===== src/rtl/beat_scheduler.sv =====
// Round-robin scheduler: splits each granted byte-length request into registered beats.
// First beat is valid the cycle after accept; beat outputs hold while beat_rdy_i is low.
module beat_scheduler #(
   parameter int N_REQ      = 4,
   parameter int BEAT_BYTES = 8,
   parameter int MAX_LEN    = 256,
   localparam int MAX_BEATS = (MAX_LEN + BEAT_BYTES - 1) / BEAT_BYTES,
   localparam int LEN_W     = $clog2(MAX_LEN + 1),
   localparam int ID_W      = ($clog2(N_REQ) > 1) ? $clog2(N_REQ) : 1,
   localparam int IDX_W     = ($clog2(MAX_BEATS) > 1) ? $clog2(MAX_BEATS) : 1,
   localparam int BB_W      = $clog2(BEAT_BYTES + 1)
) (
   input  logic                   clk,
   input  logic                   rst,
   input  logic [N_REQ-1:0]       req_vld_i,
   input  logic [N_REQ*LEN_W-1:0] req_len_i,
   output logic [N_REQ-1:0]       req_rdy_o,
   output logic                   beat_vld_o,
   input  logic                   beat_rdy_i,
   output logic [ID_W-1:0]        beat_id_o,
   output logic [IDX_W-1:0]       beat_idx_o,
   output logic [BB_W-1:0]        beat_bytes_o,
   output logic                   beat_last_o,
   output logic                   busy_o
);
   localparam int               TOT_W      = IDX_W + 1;
   localparam logic [LEN_W-1:0] MAX_LEN_L  = LEN_W'(MAX_LEN);
   localparam logic [BB_W-1:0]  FULL_BYTES = BB_W'(BEAT_BYTES);

   typedef enum logic {IDLE, ISSUE} state_t;

   state_t           state;
   logic [ID_W-1:0]  rr_ptr;
   logic [LEN_W-1:0] len_q;
   logic [TOT_W-1:0] total_q;

   logic             win_vld;
   logic [ID_W-1:0]  win_id;
   logic [ID_W-1:0]  cand;
   logic [ID_W-1:0]  nxt_ptr;
   logic [LEN_W-1:0] raw_len;
   logic [LEN_W-1:0] win_len;
   logic [TOT_W-1:0] win_total;
   logic [BB_W-1:0]  win_bytes;
   int               win_beats;

   always_comb begin
      win_vld = 1'b0;
      win_id  = '0;
      cand    = '0;
      // Scan from the far end so the requester nearest rr_ptr overwrites last.
      for (int k = N_REQ - 1; k >= 0; k--) begin
         cand = ID_W'((int'(rr_ptr) + k) % N_REQ);
         if (req_vld_i[cand]) begin
            win_vld = 1'b1;
            win_id  = cand;
         end
      end
      raw_len = '0;
      for (int i = 0; i < N_REQ; i++)
         if (win_id == ID_W'(i)) raw_len = req_len_i[i*LEN_W +: LEN_W];
      win_len   = (raw_len > MAX_LEN_L) ? MAX_LEN_L : raw_len;
      win_beats = (int'(win_len) + BEAT_BYTES - 1) / BEAT_BYTES;
      win_total = TOT_W'(win_beats);
      win_bytes = (win_beats == 1) ? BB_W'(win_len) : FULL_BYTES;
      nxt_ptr   = ID_W'((int'(win_id) + 1) % N_REQ);
   end

   // Grant is suppressed during reset so nobody sees an accept that is then dropped.
   always_comb begin
      req_rdy_o = '0;
      if (state == IDLE && !rst) req_rdy_o[win_id] = win_vld;
   end

   logic [TOT_W-1:0] nxt_idx;
   logic             nxt_last;
   logic [BB_W-1:0]  last_bytes;

   assign nxt_idx    = {1'b0, beat_idx_o} + TOT_W'(1);
   assign nxt_last   = (nxt_idx == total_q - TOT_W'(1));
   assign last_bytes = BB_W'(int'(len_q) - (int'(total_q) - 1) * BEAT_BYTES);
   assign busy_o     = (state == ISSUE);

   always_ff @(posedge clk) begin
      if (rst) begin
         state        <= IDLE;
         rr_ptr       <= '0;
         len_q        <= '0;
         total_q      <= '0;
         beat_vld_o   <= 1'b0;
         beat_id_o    <= '0;
         beat_idx_o   <= '0;
         beat_bytes_o <= '0;
         beat_last_o  <= 1'b0;
      end else begin
         case (state)
            IDLE: begin
               if (win_vld) begin
                  rr_ptr  <= nxt_ptr;
                  len_q   <= win_len;
                  total_q <= win_total;
                  if (win_len != '0) begin
                     state        <= ISSUE;
                     beat_vld_o   <= 1'b1;
                     beat_id_o    <= win_id;
                     beat_idx_o   <= '0;
                     beat_bytes_o <= win_bytes;
                     beat_last_o  <= (win_total == TOT_W'(1));
                  end
               end
            end
            ISSUE: begin
               if (beat_rdy_i) begin
                  if (beat_last_o) begin
                     state       <= IDLE;
                     beat_vld_o  <= 1'b0;
                     beat_last_o <= 1'b0;
                  end else begin
                     beat_idx_o   <= nxt_idx[IDX_W-1:0];
                     beat_last_o  <= nxt_last;
                     beat_bytes_o <= nxt_last ? last_bytes : FULL_BYTES;
                  end
               end
            end
            default: state <= IDLE;
         endcase
      end
   end

   always_ff @(posedge clk) begin
      if (!rst && state == IDLE && win_vld) assert (raw_len <= MAX_LEN_L);
   end

endmodule


===== config.mk =====
export PLATFORM = asap7
export DESIGN_NAME = beat_scheduler
export DESIGN_NICKNAME = d
export VERILOG_FILES = /design/src/rtl/beat_scheduler.sv
export SDC_FILE = /design/constraint.sdc
export NUM_CORES = 1
export LEC_CHECK = 0
export BUFFER_PORTS_ARGS = -buffer_cell BUFx4_ASAP7_75t_R
export CAP_MARGIN = 15
export CORE_MARGIN = 1.5
export CORE_UTILIZATION = 50
export CORNER = TC
export DETAILED_ROUTE_END_ITERATION = 8
export PLACE_DENSITY = 0.78
export SETUP_SLACK_MARGIN = 10.0
export SYNTH_ARGS = -nofsm -noshare
export SYNTH_HDL_FRONTEND = slang
export SYNTH_SLANG_ARGS = --single-unit

===== constraint.sdc =====
# times in ps, capacitances in fF
create_clock -name clk -period 370 [get_ports clk]
set_input_delay 18.5 -clock clk [delete_from_list [all_inputs] [get_ports clk]]
set_output_delay 18.5 -clock clk [all_outputs]
set_load 5 [all_outputs]

Word-level counts from Yosys, hierarchy flattened --
Cells that the tools add are included.
Word-level totals: flip-flop bits (word level) 26, latch bits 0, RAM bits 0, ROM bits 0, bits of input ports 43, output and inout port bits 18, logic and storage cells 103, memories 0
Operators by class: add/subtract/negate cells 11, multiply operators 0, div/mod/pow operators 0, order comparisons 7, eq/ne operators 11, shifts and indexed selects 0, mux-type cells 51, bitwise logic cells 3, reduce and logical (&&, ||, !) cells 11
Operator list (number):
- two-way mux 9 bit | 5
- adder 32 x 1 -> 32 bit | 1
- == test 32 x 2 -> 1 bit, second input constant | 1
- two-way mux 4 bit | 7
- two-way mux 1 bit | 21
- two-way mux 5 bit | 4
- < comparator 2 x 3 -> 1 bit, second input constant | 5
- subtractor 10 x 1 -> 11 bit, second input constant | 1
- adder 9 x 4 -> 10 bit, second input constant | 1
- inequality test 2 bit, second input constant | 5
- case mux 5 bit (2 select lines) | 1
- > comparator 9 bit, second input constant | 1
- nonzero test 9 bit | 1
- binary-select mux 1 bit (select 2 bit) | 4
- two-way mux 2 bit | 4
- case mux 4 bit (2 select lines) | 1
- AND reduction 4 bit | 2
- adder 5 x 1 -> 6 bit, second input constant | 1
- == test 6 x 1 -> 1 bit, second input constant | 1
- == test 6 bit | 1
- case mux 1 bit (2 select lines) | 3
- AND reduction 3 bit | 2
- subtractor 6 x 1 -> 6 bit, second input constant | 1
- adder 2 x 1 -> 2 bit, second input constant | 2
- other kinds (15) | 18

Longest topological paths before layout --
Gate-level depths: netlist of run 1.
depth after elaboration 24, depth in mapped cells 12, gate-level depth less buffers 9

Worst setup path after synthesis of run 1 --
No wires, ideal clock.
path type register to register, start register rr_ptr[0], end register beat_bytes_o[1], library setup time 20.2 ps, arrival time 391.6 ps, data required time 349.8 ps, setup slack -41.8 ps, cell stages (with the launch flop) 12, buffers on the path 2, clock period less this slack 411.8 ps, cell sequence DFFHQNx1 -> NAND2x2 -> AO21x2 -> BUFx6f -> OAI21x1 -> BUFx6f -> AO211x2 -> AO22x2 -> OR5x2 -> NAND2x2 -> AO21x1 -> OA211x2
On the way: cells in the longest elaborated chain, start to end 24, elaborated cells between the ends (all ways) 43, those cells by class add/sub: 6; order compare: 1; eq/ne: 6; mux: 25; bitwise: 1; reduce/logical: 4
RTL lines:
- from (decl) | RTL line 33 | logic [ID_W-1:0] rr_ptr;
- from (signal assigned) | RTL line 99 | rr_ptr <= nxt_ptr;
- adder 2 bit | RTL line 53 | cand = ID_W'((int'(rr_ptr) + k) % N_REQ);
- binary-select mux 1 bit (select 2 bit) | RTL line 54 | if (req_vld_i[cand]) begin
- two-way mux 1 bit (not written as such) | RTL line 54
- two-way mux 2 bit (4 in a row) | RTL line 54
- logical NOT 2 bit | RTL line 61 | if (win_id == ID_W'(i)) raw_len = req_len_i[i*LEN_W +: LEN_W];
- two-way mux 9 bit (4 in a row) | RTL line 61
- > comparator 9 bit | RTL line 62 | win_len = (raw_len > MAX_LEN_L) ? MAX_LEN_L : raw_len;
- two-way mux 9 bit | RTL line 62
- [... 2 more ...]
- OR reduction 3 bit (no source line)
- AND 1 bit (no source line)
- adder 32 x 1 -> 32 bit (no source line)
- == test 32 x 2 -> 1 bit | RTL line 65 | win_bytes = (win_beats == 1) ? BB_W'(win_len) : FULL_BYTES;
- two-way mux 4 bit | RTL line 65
- two-way mux 4 bit | RTL line 102 | if (win_len != '0) begin
- two-way mux 4 bit | RTL line 98 | if (win_vld) begin
- case mux 4 bit (2 select lines) | RTL line 96 | case (state)
- to (signal assigned) | RTL line 107 | beat_bytes_o <= win_bytes;
- to (signal assigned) | RTL line 121 | beat_bytes_o <= nxt_last ? last_bytes : FULL_BYTES;
- to (decl) | RTL line 22 | output logic [BB_W-1:0] beat_bytes_o,
Parallel ways exist; a longest one is shown, timed or not. The select of a mux whose other input is x is not followed. A chain may end at the register's enable or synchronous reset.

Worst setup path in the final report of run 1 --
start register rr_ptr[0], end register beat_idx_o[1]
On the way: cells in the longest elaborated chain, start to end 17, elaborated cells between the ends (all ways) 33, those cells by class add/sub: 3; order compare: 1; eq/ne: 5; mux: 21; reduce/logical: 3
RTL lines:
- adder 2 bit | RTL line 53
- binary-select mux 1 bit (select 2 bit) | RTL line 54
- two-way mux 1 bit (not written as such) | RTL line 54
- two-way mux 2 bit (4 in a row) | RTL line 54
- logical NOT 2 bit | RTL line 61
- two-way mux 9 bit (4 in a row) | RTL line 61
- > comparator 9 bit | RTL line 62
- two-way mux 9 bit | RTL line 62
- nonzero test 9 bit | RTL line 102
- inequality test 2 bit (no source line)
- AND reduction 4 bit (no source line) *
- to (signal assigned) | RTL line 119 | beat_idx_o <= nxt_idx[IDX_W-1:0];
- to (decl) | RTL line 21 | output logic [IDX_W-1:0] beat_idx_o,
Every way passes the cells marked *; elsewhere a longest branch is shown, timed or not. The select of a mux whose other input is x is not followed.

==> key figures, run 1 <==
Outcome
  • Status: complete, but fails checks
  • Failing checks: setup timing

Floorplanning
  • Row count: 30
  • Initial Util: 0.519
  • Core area: 67.8 um^2
  • Die Ht: 11.4 um
  • Die Width: 11.4 um
  • Die Footprint: 130 um^2
  • Top Ports: 61

Critical path
  • CP max stage delay: 76 ps
  • Crit Path Category: flip-flop to flip-flop
  • Crit end category: flip-flop
  • CP delay by family, top: compound AO/OA/AOI/OAI gates
  • Critical path peak fanout: 21
  • CP startpoint kind: flip-flop
  • Critical Path RT: 426 ps
  • CP arrival: 456 ps
  • Worst-path cell chain: NAND2x2, AO21x2, OAI21x1, BUFx6f, AO211x2, AO222x2, OR5x2, BUFx3, AND4x1, OA21x2, OA21x2
  • Slowest-stage cell, CP: DFFHQNx1
  • Cell mode on critical path: OA21x2
  • Buf+Inv Stages, Crit Path: 2

Pwr
  • Total power: 388 uW
  • Switching power: 141 uW
  • Comb power frac: 0.639
  • PwrDens: 8320 nW/um^2
  • Switching part of the total: 0.364
  • Seq pwr share: 0.276
  • Clock power share: 0.084
  • VDD IR max: 2040 uV
  • Int Power: 247 uW
  • Leak: 41.9 nW

Placement
  • Hpwl dp: 632 um
  • # placed instances: 416
  • GP Congestion: 0.534
  • Port bufs: 60
  • DP Area: 45.3 um^2
  • Place WS: -32.1 ps

Cells and area
  • Share of layout cells above drive strength 1: 0.607
  • Final net count: 414
  • Area Overhead vs Synth: 32.5%
  • Commonest cells after routing, fill and taps aside: BUFx4, BUFx3, OA211x2
  • Antenna diodes: 0
  • Final instance area: 46.6 um^2
  • Filler cell count in the final layout: 380
  • Non-filler cells, final: 429
  • Most common cell after layout, fill and taps aside: BUFx4
  • Final Util: 0.687

Clock tree
  • CTS tree: done
  • CTS root buf: BUFx2
  • Worst skew pair latency: 51 ps
  • Bufs on Longest Clock Path: 2
  • TritonCTS Buffers: 3
  • Clock sinks: 26
  • H-tree depth: 1
  • Worst-path clk slew: 43 ps

STA
  • Setup violations, final: 16
  • Setup TNS: -349 ps
  • Final Hold Vio Count: 0
  • Fmax: 2500 MHz
  • Worst slew pin tran: 88.1 ps
  • Worst slew margin: 0.725
  • Hold slack: 10.3 ps
  • Max-slew violations: 0
  • Final Skew: 4.59 ps
  • Setup repair after global routing missed its margin: yes
  • Final period utilization: 1.08
  • Setup ws final: -30.1 ps
  • Fin crit period: 400 ps

Synthesis
  • Post-synthesis sequential area ratio: 0.216
  • FFs w/ async S/R, synth: 0
  • Synth Cell Area: 35.2 um^2
  • Synthesis-stage register bit count: 26
  • Syn Area/Cell: 0.130 um^2
  • Top FF cell, synth: DFFHQNx1
  • Synth unique cells: 39
  • Post-Synthesis Cells: 270
  • Warnings, synthesis: 1
  • Mapped Nets: 313

Global routing
  • Overflow after GRT: 0
  • Gr usage total: 0.0719
  • First-pass GRT wire length: 1.23 mm
  • Number of global-route vias before repair: 2816
  • Largest net degree at the start of global routing: 22

Route
  • Vias: 2901
  • Routed wire length: 766 um
  • Starting DRT DRC Count: 50
  • Drc violations: 0
  • Vias per cell: 6.76
  • Post-route ant nets: 0
  • Routed len/inst: 1.79 um
  • First-pass detailed-route iteration total: 3

Job
  • Max-cap violations: 0

Worst hold path
  • Hold WC Path Type: primary input to flip-flop
[flip-flops by register name, summed over array words and instances, names as in the netlist]
name / cells
total_q: 6
beat_idx_o: 5
beat_bytes_o: 4
len_q: 4
beat_id_o: 2
rr_ptr: 2
beat_last_o: 1
beat_vld_o: 1
busy_o: 1
[tightest hold or removal path, stage by stage]
cell and delay [ps]:
BUFx2 13, BUFx4 21, AO21x1 19, AOI21x1 9
[layout make-up]
class | instances | area, um^2 | area share
inverters | 24 | 1.06 | 0.0228
flip-flops and latches | 26 | 7.58 | 0.163
repair buffers | 114 | 11.3 | 0.242
well taps | 60 | 1.75 | 0.0375
clock buffers | 3 | 0.219 | 0.00469
multi-input cells | 202 | 24.7 | 0.531
[Yosys cell counts, types with 8 or more instances]
library cell | n | area (um^2)
AO21x1 | 19 | 1.66
OA21x2 | 9 | 0.919
NAND2x1 | 15 | 1.31
AND3x1 | 14 | 1.22
DFFHQNx1 | 26 | 7.58
AO211x2 | 18 | 4.20
XNOR2x2 | 8 | 1.28
AOI21x1 | 8 | 0.933
AOI211x1 | 8 | 1.40
INVx1 | 23 | 1.01
OA211x2 | 33 | 3.85
AND2x2 | 16 | 1.40
[repair_timing]
action | 4_1_cts | 5_1_grt
setup buffers | 3 | 1
gates cloned | 3 | 0
gates resized for setup | 4 | 3
hold buffers | 2 | 1
pin swaps | 3 | 5
hold endpoints to repair | 5 | 1
endpoints found under the setup margin | 19 | 21
[power by group through the flow]
stage / Sequential (mW) / Clock [mW] / Combinational [mW]
global placement: 0.111 / 0 / 0.239
global route: 0.108 / 0.0349 / 0.257
CTS: 0.107 / 0.0329 / 0.246
detailed placement: 0.111 / 0 / 0.241
finish: 0.107 / 0.0328 / 0.248
floorplan: 0.109 / 0 / 0.181
[per-layer routing]
metal,part of all wire,wire [um],global-route usage,vias up
M3,0.51,391,0.159,143
M7,0,0,0,-
M1,-,-,-,1211
M4,0.097,74,0.0298,22
M5,0.026,20,0.0180,0
M2,0.36,279,0.139,1525
M6,0,0,0,0
[final timing paths]
check	from	end	slack [ps]	depth (start not counted)
setup reg to reg	rr_ptr[0]	beat_idx_o[1]	-30	11
hold / removal	beat_rdy_i	busy_o	10	4
setup / recovery	rr_ptr[0]	beat_idx_o[1]	-30	11
hold reg to reg	beat_vld_o	beat_vld_o	66	2
[cell families after synthesis]
family	after synthesis	synth area share
AO/OA/AOI/OAI	115	0.444
flip-flops	26	0.216
XOR/XNOR	13	0.0593
buffers and inverters	43	0.0862
AND/OR/NAND/NOR	73	0.195
Note: power is estimated with default switching activity, not from simulation.
==> run 2, diff against run 1 <==
- CTS_BUF_LIST: default -> BUFx4_ASAP7_75t_R BUFx8_ASAP7_75t_R BUFx16f_ASAP7_75t_R
- clock period: 370 -> 350 ps (I/O delays scaled with it)
==> key figures, run 2 (synthesis results as in run 1) <==
Outcome
  • Status: complete, but fails checks
  • Failing checks: setup timing

Critical path
  • Worst reg2reg path depth: 10
  • Critical Path RT: 397 ps
  • Crit Path Category: flip-flop to flip-flop
  • Critical path peak fanout: 13
  • R2r setup slk: -52 ps
  • Crit end category: flip-flop
  • CP startpoint kind: flip-flop
  • CP arrival: 449 ps

Pwr
  • Clock power share: 0.118
  • Leak: 43.7 nW
  • Comb power frac: 0.624
  • Int Power: 286 uW
  • Switching power: 154 uW
  • Seq pwr share: 0.257
  • Total power: 439 uW
  • VDD IR max: 2150 uV
  • PwrDens: 9230 nW/um^2
  • Switching part of the total: 0.349

Global routing
  • First-pass GRT wire length: 1.27 mm
  • Gr usage total: 0.0742
  • Overflow after GRT: 0
  • Number of global-route vias before repair: 2912
  • Largest net degree at the start of global routing: 19

Cells and area
  • Antenna diodes: 0
  • Filler cell count in the final layout: 367
  • Final instance area: 47.6 um^2
  • Share of layout cells above drive strength 1: 0.619
  • Area Overhead vs Synth: 35.3%
  • Reg with most FFs: total_q
  • Commonest cells after routing, fill and taps aside: BUFx4, BUFx3, OA211x2
  • Largest register FFs: 6
  • Final net count: 419
  • Most common cell after layout, fill and taps aside: BUFx4
  • Biggest regs: total_q (6), beat_idx_o (5)

Clock tree
  • CTS tree: done
  • TritonCTS Buffers: 3
  • CTS root buf: BUFx4
  • Worst skew pair latency: 55 ps
  • Clock sinks: 26
  • H-tree depth: 1
  • Bufs on Longest Clock Path: 2
  • Worst-path clk slew: 29 ps

Route
  • Post-route ant nets: 0
  • Vias per cell: 6.71
  • Vias: 2918
  • First-pass detailed-route iteration total: 4
  • Routed wire length: 777 um
  • Starting DRT DRC Count: 53
  • Drc violations: 0
  • Routed len/inst: 1.79 um

Worst hold path
  • Worst Hold Depth: 3
  • Hold WC Path Type: primary input to flip-flop

Floorplanning
  • Top Ports: 61
  • Die Ht: 11.4 um
  • Core area: 67.8 um^2
  • Die Footprint: 130 um^2
  • Die Width: 11.4 um
  • Row count: 30
  • Initial Util: 0.519

STA
  • Final period utilization: 1.15
  • Fin crit period: 402 ps
  • Max-slew violations: 0
  • Worst slew margin: 0.719
  • Final Skew: 4.31 ps
  • Worst slew pin tran: 89.9 ps
  • Fmax: 2490 MHz
  • Setup ws final: -52.0 ps
  • Setup violations, final: 23
  • Final Hold Vio Count: 0
  • Setup repair after global routing missed its margin: yes

Placement
  • GP Congestion: 0.528
  • DP Area: 46.0 um^2
  • Place WS: -56.8 ps
  • Hpwl dp: 666 um
  • Port bufs: 60

Job
  • Max-cap violations: 0
run 2: routing by layer:
layer	routed length, um	global-route usage	vias up
M7	0	0	-
M6	0	0	0
M5	22	0.0154	0
M4	72	0.0238	21
M3	396	0.167	140
M2	285	0.150	1538
M1	-	-	1219
run 2: layout make-up:
type | instances | area, um^2 | share of cell area
Sequential cell | 26 | 7.58 | 0.159
Timing Repair Buffer | 120 | 12.0 | 0.252
Clock buffer | 4 | 0.481 | 0.0101
Inverter | 24 | 1.06 | 0.0224
Multi-Input combinational cell | 201 | 24.7 | 0.519
Tap cell | 60 | 1.75 | 0.0368
run 2: stage by stage:
stage | util | hold WS, ps | TNS, ps | std cells
after global routing | 0.702 | 1.30 | -1020 | 435
after global placement | 0.678 | 47.4 | -708 | 423
after CTS | 0.698 | 1.28 | -719 | 434
after floorplan | - | 33.4 | -634 | 270
final | 0.702 | 1.50 | -817 | 435
after detailed placement | 0.678 | 47.4 | -852 | 423
run 2: power groups by stage:
stage	Sequential (mW)	Clock, mW	Combinational, mW
global placement	0.117	0	0.258
detailed placement	0.117	0	0.262
CTS	0.113	0.0517	0.271
global route	0.114	0.0545	0.285
finish	0.113	0.0519	0.274
floorplan	0.116	0	0.191
run 2: worst max-delay path, stage by stage (launching register included):
cell and delay [ps]:
DFFHQNx1 75, NAND2x2 13, AO21x2 37, BUFx6f 26
OA211x2 38, AO211x2 30, AO22x2 29, OR5x2 64
NAND2x2 30, AO21x1 23, OA211x2 25
run 2: timing repair:
| action | in CTS | in global routing |
|---|---|---|
| setup buffers | 5 | 1 |
| resized for setup | 7 | 4 |
| endpoints found under the setup margin | 23 | 25 |
| endpoints found under the hold margin | 5 | 0 |
| pin swaps | 8 | 7 |
| hold buffers | 2 | 0 |
run 2: path summary, 6_finish.rpt:
kind | start | end
worst max-delay path | rr_ptr[0] | beat_bytes_o[1]
worst min-delay path | rst | beat_idx_o[2]
worst max register to register | rr_ptr[0] | beat_bytes_o[1]
worst min register to register | beat_bytes_o[3] | beat_bytes_o[3]
